===== config.mk =====
export PLATFORM = asap7
export DESIGN_NAME = edid_update_ctrl
export DESIGN_NICKNAME = d
export VERILOG_FILES = /design/src/rtl/edid_update_ctrl.sv
export SDC_FILE = /design/constraint.sdc
export NUM_CORES = 1
export LEC_CHECK = 0
export BUFFER_PORTS_ARGS = -buffer_cell BUFx4_ASAP7_75t_R
export CORE_ASPECT_RATIO = 0.9
export CORE_MARGIN = 1
export CORE_UTILIZATION = 30
export CORNER = TC
export DETAILED_ROUTE_END_ITERATION = 7
export HOLD_SLACK_MARGIN = 15.0
export PLACE_DENSITY = 0.56
export REMOVE_ABC_BUFFERS = 1
export SYNTH_ARGS = -nofsm -noshare
export SYNTH_HDL_FRONTEND = slang
export SYNTH_SLANG_ARGS = --single-unit

===== constraint.sdc =====
# times in ps, capacitances in fF
create_clock -name clk_i -period 580 [get_ports clk_i]
set_input_delay 29 -clock clk_i [delete_from_list [all_inputs] [get_ports clk_i]]
set_output_delay 29 -clock clk_i [all_outputs]
set_load 1 [all_outputs]

===== src/rtl/edid_update_ctrl.sv =====
// edid_update_ctrl: safe EDID content update sequencer.
// Drops HPD, waits for the DDC bus to go idle, locks I2C access to the EDID
// RAM, opens a host write window, then walks each 128-byte block to verify or
// patch its checksum before reasserting HPD after a minimum low time.
// Optional feature macro: EDID_CKSUM_FIX_EN. When defined, byte 127 of every
// block is recomputed and written back. When undefined, the blocks are only
// verified (byte 127 included in the sum) and the RAM is never written.
module edid_update_ctrl #(
    parameter int NumBlocks    = 2,
    parameter int HpdLowCycles = 5000000,
    parameter int CntWidth     = 23
) (
    input  logic        clk_i,
    input  logic        rst_i,
    input  logic        update_req_i,
    input  logic        commit_i,
    input  logic        i2c_active_i,
    output logic        hpd_o,
    output logic        edid_lock_o,
    output logic        host_wr_en_o,
    output logic        busy_o,
    output logic        done_o,
    output logic        cksum_ok_o,
    output logic        ram_req_o,
    output logic        ram_we_o,
    output logic [5:0]  ram_addr_o,
    output logic [31:0] ram_wdata_o,
    output logic [3:0]  ram_wmask_o,
    input  logic        ram_gnt_i,
    input  logic        ram_rvalid_i,
    input  logic [31:0] ram_rdata_i
);

    typedef enum logic [2:0] {
        ST_IDLE    = 3'd0,
        ST_DRAIN   = 3'd1,
        ST_LOCK    = 3'd2,
        ST_SUM     = 3'd3,
        ST_FIX     = 3'd4,
        ST_HPDWAIT = 3'd5
    } state_e;

    localparam logic [CntWidth-1:0] HpdLowMax = CntWidth'(HpdLowCycles);
    localparam logic [CntWidth-1:0] TimerOne  = CntWidth'(1);
    localparam logic                LastBlk   = 1'(NumBlocks - 1);

    // Modulo-256 sum of the bytes of one RAM word; drop_top leaves out byte 3,
    // which is the checksum byte position in the last word of a block.
    function automatic logic [7:0] word_sum(input logic [31:0] w, input logic drop_top);
        logic [7:0] s;
        s = w[7:0] + w[15:8] + w[23:16];
        s = s + (drop_top ? 8'h00 : w[31:24]);
        return s;
    endfunction

    state_e              state_r;
    logic [CntWidth-1:0] timer_r;
    logic                blk_r;
    logic [4:0]          idx_r;
    logic [7:0]          acc_r;
    logic                pend_r;
`ifndef EDID_CKSUM_FIX_EN
    logic                all_ok_r;
`endif
    logic                hpd_r;
    logic                lock_r;
    logic                wr_en_r;
    logic                busy_r;
    logic                done_r;
    logic                cksum_ok_r;
    logic                ram_req_r;
    logic                ram_we_r;
    logic [5:0]          ram_addr_r;
    logic [31:0]         ram_wdata_r;
    logic [3:0]          ram_wmask_r;

    logic                last_word_s;
    logic [7:0]          sum_s;

    // Block sum including the word currently returning from the RAM
    always_comb begin
        last_word_s = (idx_r == 5'd31);
`ifdef EDID_CKSUM_FIX_EN
        sum_s = acc_r + word_sum(ram_rdata_i, last_word_s);
`else
        sum_s = acc_r + word_sum(ram_rdata_i, 1'b0);
`endif
    end

    // Update sequencer: state, HPD low timer, RAM port and all registered outputs
    always_ff @(posedge clk_i or posedge rst_i) begin
        if (rst_i) begin
            state_r     <= ST_IDLE;
            timer_r     <= '0;
            blk_r       <= 1'b0;
            idx_r       <= 5'd0;
            acc_r       <= 8'h00;
            pend_r      <= 1'b0;
`ifndef EDID_CKSUM_FIX_EN
            all_ok_r    <= 1'b0;
`endif
            hpd_r       <= 1'b0;
            lock_r      <= 1'b0;
            wr_en_r     <= 1'b0;
            busy_r      <= 1'b0;
            done_r      <= 1'b0;
            cksum_ok_r  <= 1'b0;
            ram_req_r   <= 1'b0;
            ram_we_r    <= 1'b0;
            ram_addr_r  <= 6'd0;
            ram_wdata_r <= 32'h0000_0000;
            ram_wmask_r <= 4'b0000;
        end else begin
            done_r <= 1'b0;
            // HPD low time counter, saturating at the required minimum
            if (!hpd_r && (timer_r != HpdLowMax)) begin
                timer_r <= timer_r + TimerOne;
            end
            case (state_r)
                ST_IDLE: begin
                    if (update_req_i) begin
                        state_r    <= ST_DRAIN;
                        hpd_r      <= 1'b0;
                        timer_r    <= '0;
                        busy_r     <= 1'b1;
                        cksum_ok_r <= 1'b0;
                    end
                end
                ST_DRAIN: begin
                    if (!i2c_active_i) begin
                        state_r <= ST_LOCK;
                        lock_r  <= 1'b1;
                        wr_en_r <= 1'b1;
                    end
                end
                ST_LOCK: begin
                    if (commit_i) begin
                        state_r    <= ST_SUM;
                        wr_en_r    <= 1'b0;
                        blk_r      <= 1'b0;
                        idx_r      <= 5'd0;
                        acc_r      <= 8'h00;
                        pend_r     <= 1'b0;
`ifndef EDID_CKSUM_FIX_EN
                        all_ok_r   <= 1'b1;
`endif
                        ram_req_r  <= 1'b1;
                        ram_we_r   <= 1'b0;
                        ram_addr_r <= 6'd0;
                    end
                end
                ST_SUM: begin
                    if (ram_req_r && ram_gnt_i) begin
                        ram_req_r <= 1'b0;
                        pend_r    <= 1'b1;
                    end else if (pend_r && ram_rvalid_i) begin
                        pend_r <= 1'b0;
                        if (!last_word_s) begin
                            acc_r      <= sum_s;
                            idx_r      <= idx_r + 5'd1;
                            ram_req_r  <= 1'b1;
                            ram_addr_r <= {blk_r, idx_r + 5'd1};
                        end else begin
`ifdef EDID_CKSUM_FIX_EN
                            state_r     <= ST_FIX;
                            ram_req_r   <= 1'b1;
                            ram_we_r    <= 1'b1;
                            ram_addr_r  <= {blk_r, 5'd31};
                            ram_wdata_r <= {8'h00 - sum_s, 24'h00_0000};
                            ram_wmask_r <= 4'b1000;
`else
                            all_ok_r <= all_ok_r & (sum_s == 8'h00);
                            if (blk_r != LastBlk) begin
                                blk_r      <= blk_r + 1'b1;
                                idx_r      <= 5'd0;
                                acc_r      <= 8'h00;
                                ram_req_r  <= 1'b1;
                                ram_addr_r <= {blk_r + 1'b1, 5'd0};
                            end else begin
                                cksum_ok_r <= all_ok_r & (sum_s == 8'h00);
                                state_r    <= ST_HPDWAIT;
                            end
`endif
                        end
                    end
                end
                ST_FIX: begin
                    if (ram_gnt_i) begin
                        ram_we_r    <= 1'b0;
                        ram_wdata_r <= 32'h0000_0000;
                        ram_wmask_r <= 4'b0000;
                        if (blk_r != LastBlk) begin
                            state_r    <= ST_SUM;
                            blk_r      <= blk_r + 1'b1;
                            idx_r      <= 5'd0;
                            acc_r      <= 8'h00;
                            ram_req_r  <= 1'b1;
                            ram_addr_r <= {blk_r + 1'b1, 5'd0};
                        end else begin
                            ram_req_r  <= 1'b0;
                            cksum_ok_r <= 1'b1;
                            state_r    <= ST_HPDWAIT;
                        end
                    end
                end
                ST_HPDWAIT: begin
                    if (timer_r == HpdLowMax) begin
                        hpd_r   <= 1'b1;
                        lock_r  <= 1'b0;
                        done_r  <= 1'b1;
                        busy_r  <= 1'b0;
                        state_r <= ST_IDLE;
                    end
                end
                default: begin
                    state_r <= ST_IDLE;
                end
            endcase
        end
    end

    assign hpd_o        = hpd_r;
    assign edid_lock_o  = lock_r;
    assign host_wr_en_o = wr_en_r;
    assign busy_o       = busy_r;
    assign done_o       = done_r;
    assign cksum_ok_o   = cksum_ok_r;
    assign ram_req_o    = ram_req_r;
    assign ram_we_o     = ram_we_r;
    assign ram_addr_o   = ram_addr_r;
    assign ram_wdata_o  = ram_wdata_r;
    assign ram_wmask_o  = ram_wmask_r;

endmodule


======== Word level (Yosys, flattened, before mapping) ========
Index checks and enable logic that the tools add are counted.
cells by class
  add/subtract/negate cells ............... 7
  $mul .................................... 0
  divide/modulo/power cells ............... 0
  magnitude comparators ................... 0
  eq/ne operators ......................... 20
  shift-type cells ........................ 0
  mux-type cells .......................... 77
  bitwise operators ....................... 1
  reductions and logical operators ........ 24
operators by type and width
  operator                                                         number
  23-bit two-way mux                                               3
  8-bit two-way mux                                                6
  6-bit two-way mux                                                6
  8-bit adder                                                      4
  1-bit two-way mux                                                32
  3-bit two-way mux                                                10
  5-bit two-way mux                                                6
  8-bit one-hot mux with 3 select lines                            1
  23-bit by 1-bit adder with 23-bit output, second input constant  1
  23-bit == test, second input constant                            1
  23-bit != test, second input constant                            1
  2-bit != test, second input constant                             10
  3-bit one-hot mux with 6 select lines                            1
  6-bit one-hot mux with 3 select lines                            1
  5-bit one-hot mux with 3 select lines                            1
  3-bit AND reduction                                              5
  5-bit AND reduction                                              3
  1-bit one-hot mux with 2 select lines                            7
  2-bit nonzero test                                               5
  1-bit one-hot mux with 3 select lines                            3
  9-bit AND reduction                                              1
  8-bit logical NOT                                                1
  8-bit AND reduction                                              1
  3-bit by 2-bit == test with 1-bit output, second input constant  2
  13 further kinds                                                 17
word-level totals
  bits in registers ....................... 56
  bits in latches ......................... 0
  RAM bits ................................ 0
  memory bits (read-only) ................. 0
  bits of input ports ..................... 39
  output and inout bits ................... 50
  logic and storage cells ................. 145
  memories kept ........................... 0

======== Logic depth before layout (Yosys ltp) ========
  depth in word-level cells ............... 11
  gate-level depth with buffers ........... 15
  depth with buffers taken out ............ 15

======== Least setup slack after synthesis ========
No wires, ideal clock.
  path type ............................... input port to flip-flop
  start ................................... input ram_rdata_i[9]
  end ..................................... register all_ok_r
  setup time .............................. 18.8 ps
  arrival time ............................ 484.3 ps
  data required time ...................... 561.2 ps
  path slack .............................. 77.0 ps
  cell stages on the path ................. 15
  buffers on the path ..................... 0
  path through ............................ FAx1 > INVx1 > FAx1 > INVx1 > FAx1 > OR2x2 > NOR2x1 > INVx1 > FAx1 > XNOR2x2 > XNOR2x2 > OR5x1 > NOR2x1 > AND5x1 > OA21x2
between the ends
  cells in the longest elaborated chain, start to end .. 10
RTL lines
  element                                line  text
  from (decl)                            31    input logic [31:0] ram_rdata_i
  8-bit adder (2 in a row)               51    s = w[7:0] + w[15:8] + w[23:16];
  8-bit adder                            52    s = s + (drop_top ? 8'h00 : w[31:24]);
  8-bit adder                            86    sum_s = acc_r + word_sum(ram_rdata_i, 1'b0);
  8-bit logical NOT                      172   all_ok_r <= all_ok_r & (sum_s == 8'h00);
  1-bit bitwise AND                      172
  1-bit two-way mux                      158   if (!last_word_s) begin
  1-bit two-way mux                      156   end else if (pend_r && ram_rvalid_i) begin
  1-bit two-way mux                      153   if (ram_req_r && ram_gnt_i) begin
  1-bit one-hot mux with 2 select lines  119   case (state_r)
  to (signal assigned)                   172
  to (decl)                              63    logic all_ok_r;
Every way passes these cells. The select of a mux whose other input is x is not followed.
A chain may end at the register's enable or synchronous reset.

======== Worst setup path after layout ========
  start ................................... input ram_rdata_i[1]
  end ..................................... register all_ok_r
The elaborated chain is that of the path after synthesis.

==> metrics <==
Final ANT Viol Nets 0; gr ovfl total 0; Critical R2R Launch acc_r[2]; CP Capture Type register; Leak Pwr 0.0456 uW; die area 256 um^2; placed cell count 636; H-tree depth 2; Non-Filler Instances 646; critical path launch point ram_rdata_i[1]; main flop type after synthesis DFFASRHQNx1; worst r2r dst all_ok_r; die width 16.8 um; M4 wire length 101 um; Avg WL per Cell 1.76 um; Final Wtd Congestion 0.530; largest family of logic cells by synthesized area simple AND/OR/NAND/NOR gates; Max Clock Skew 4.39 ps; worst min-delay path class in2reg; drc violations 0; M2 WL 494 um; CTS Sinks 55; worst-path fanout max 3; syn avg cell area 0.131 um^2; pwr dens 8110 nW/um^2; Warnings, synthesis 1; Setup Crit Path Kind in2reg; max-cap viol count 0; CP Launch Type input pin; worst hold stages 4; Skew-Pair Late Insertion Delay 61 ps; total wire length 1.14 mm; period utilization 0.855; clock root cell BUFx4; Reg area 20.8 um^2; Mapped Cells 449; critical hold path startpoint ram_gnt_i; DR vias 4086; Worst EP required 626 ps; 1st-iter DRT viols 80; setup TNS 0 ps; Reg clk slew, reported paths 30 ps; first drt pass iteration count 3; IO Pins 89; pin count of the biggest net entering global routing 56; post-synthesis register bit count 55; Period minus WS final 496 ps; adder-cell share of the synthesized area 0.0761; hpwl dp 873 um; # setup viols final 0; # rows 48; hold endpoint ram_req_o; VDD IR max 2.08 mV; FF-to-FF setup slack 113 ps; RSZ-0062 raised after global routing no; Max Slew Vio Count 0; crit path DAT 542 ps; Simple-Gate Fraction of Synth Area 0.204; proportion of layout cells with a drive suffix above 1 0.285; Rel. slew slack 0.204; post-synthesis xor/xnor area fraction 0.0600; worst slew pin tran 255 ps; global-route wire length before repair 1.92 mm; via/cell ratio 6.33; DR WL M3 506 um; sequential area share after synthesis 0.354; TritonCTS clock tree built; multi-input logic area 31.1 um^2; Placeable Area 190 um^2; Num CTS Buffers 5; Async SR Flop Fraction 1.00; chip height 15.3 um; compound-gate portion of the synthesized area 0.188; R2R cell count 9; status complete, no violations; uppermost routed layer M5; fin nets 608; final hold violations 0; number of global-route vias before repair 4019; post-CTS setup buffer count 0; clk buf depth 2; max frequency 2020 MHz; Initial Util 0.309; fillers 952; library cells used by synthesis 38; area grow syn2layout 16.0%; Buffers on Ports 51; n_diodes 0; GRT Util Overall 0.0560; synthesized area 58.8 um^2
metrics by stage:
step           cell area (um^2)  total power (uW)  hold slack, ps  setup WS [ps]  utilization
2_1_floorplan              59.1               436            40.0           76.1            -
6_report                   68.2               554            19.4           83.9        0.358
4_1_cts                    68.2               555            16.2           86.0        0.358
3_3_place_gp               67.1               487            57.5           29.0        0.353
3_5_place_dp               67.1               489            57.4           21.5        0.353
5_1_grt                    68.2               581            15.3           63.1        0.358
registers in the layout (all words and copies together), names as in the netlist, 3 cells and up:
register and count:
ram_addr_o 6, timer_r 23, idx_r 5, state_r 3
acc_r 8
cells in the final DEF, fill, tap and decap left out, types with 7 or more instances in the layout:
| master | n |
|---|---|
| OAI21x1 | 16 |
| AOI21x1 | 7 |
| AND2x2 | 17 |
| FAx1 | 20 |
| NAND2x1 | 26 |
| AO32x1 | 12 |
| OR3x1 | 18 |
| OA211x2 | 7 |
| AO21x1 | 18 |
| INVx1 | 70 |
| AND3x1 | 22 |
| OR4x1 | 9 |
| NOR2x1 | 7 |
| OA21x2 | 17 |
| XOR2x2 | 8 |
| BUFx4 | 56 |
| DFFASRHQNx1 | 55 |
| OR2x2 | 18 |
| XNOR2x2 | 14 |
| TIEHIx1 | 55 |
| TIELOx1 | 37 |
| OR5x1 | 7 |
metal layers:
metal / GRT usage / vias to the layer above
M7: 0 / -
M6: 0 / 0
M5: 0.0158 / 0
M4: 0.0199 / 43
M3: 0.103 / 214
M2: 0.137 / 2297
M1: - / 1532
worst max path at each step:
stage,to,slack (ps)
2_1_floorplan,all_ok_r,76
3_3_place_gp,all_ok_r,29
3_5_place_dp,all_ok_r,22
4_1_cts,all_ok_r,86
5_1_grt,all_ok_r,63
6_report,all_ok_r,84
Yosys cell counts (all sizes together), types with 7 or more instances:
| master | count | area [um^2] |
|---|---|---|
| INV | 72 | 3.16 |
| DFFASRHQN | 55 | 20.8 |
| BUF | 50 | 3.65 |
| NAND2 | 26 | 2.27 |
| AND3 | 23 | 2.03 |
| FA | 20 | 4.08 |
| OR3 | 19 | 1.68 |
| AO21 | 18 | 1.57 |
| OR2 | 18 | 1.57 |
| AND2 | 17 | 1.49 |
| OA21 | 17 | 1.74 |
| OAI21 | 16 | 1.87 |
| XNOR2 | 14 | 2.25 |
| AO32 | 12 | 1.40 |
| OR4 | 10 | 1.04 |
| XOR2 | 8 | 1.28 |
| AOI21 | 7 | 0.816 |
| NOR2 | 7 | 0.612 |
| OA211 | 7 | 0.816 |
| OR5 | 7 | 0.816 |
kinds of logic (layout without fill, tap and decap cells):
group	Yosys count	in the layout
fa+ha+maj	23	23
buf+inv	122	133
other cells	2	92
simple gates	131	131
flops	55	55
xor+xnor	22	22
compound gates	94	94
critical path, cell delays in order:
cell	delay (ps)
BUFx4	23
FAx1	40
INVx1	18
FAx1	38
INVx1	17
FAx1	71
OR2x2	34
NOR2x1	18
INVx1	16
FAx1	31
XNOR2x2	37
XNOR2x2	36
OR5x1	48
NOR2x1	13
AND5x1	46
OA21x2	26
where the power goes:
group	internal (uW)	switching, uW	leakage (uW)
clock network	29.5	37.3	0.00122
logic	167	177	0.0360
registers	114	28.5	0.00844
timing repair:
item | CTS | global route
endpoints found under the hold margin | 1 | 0
hold buffers | 2 | 0
gates resized for setup | 0 | 0
layout make-up:
cell class                      instances  share of cell area
Multi-Input combinational cell        270               0.455
Clock inverter                          1             0.00107
Sequential cell                        55               0.306
Timing Repair Buffer                   53              0.0784
Inverter                               72              0.0466
Tap cell                               96              0.0410
Clock buffer                            7              0.0130
Tie cell                               92              0.0590
Power figures use the tool's default switching activity.
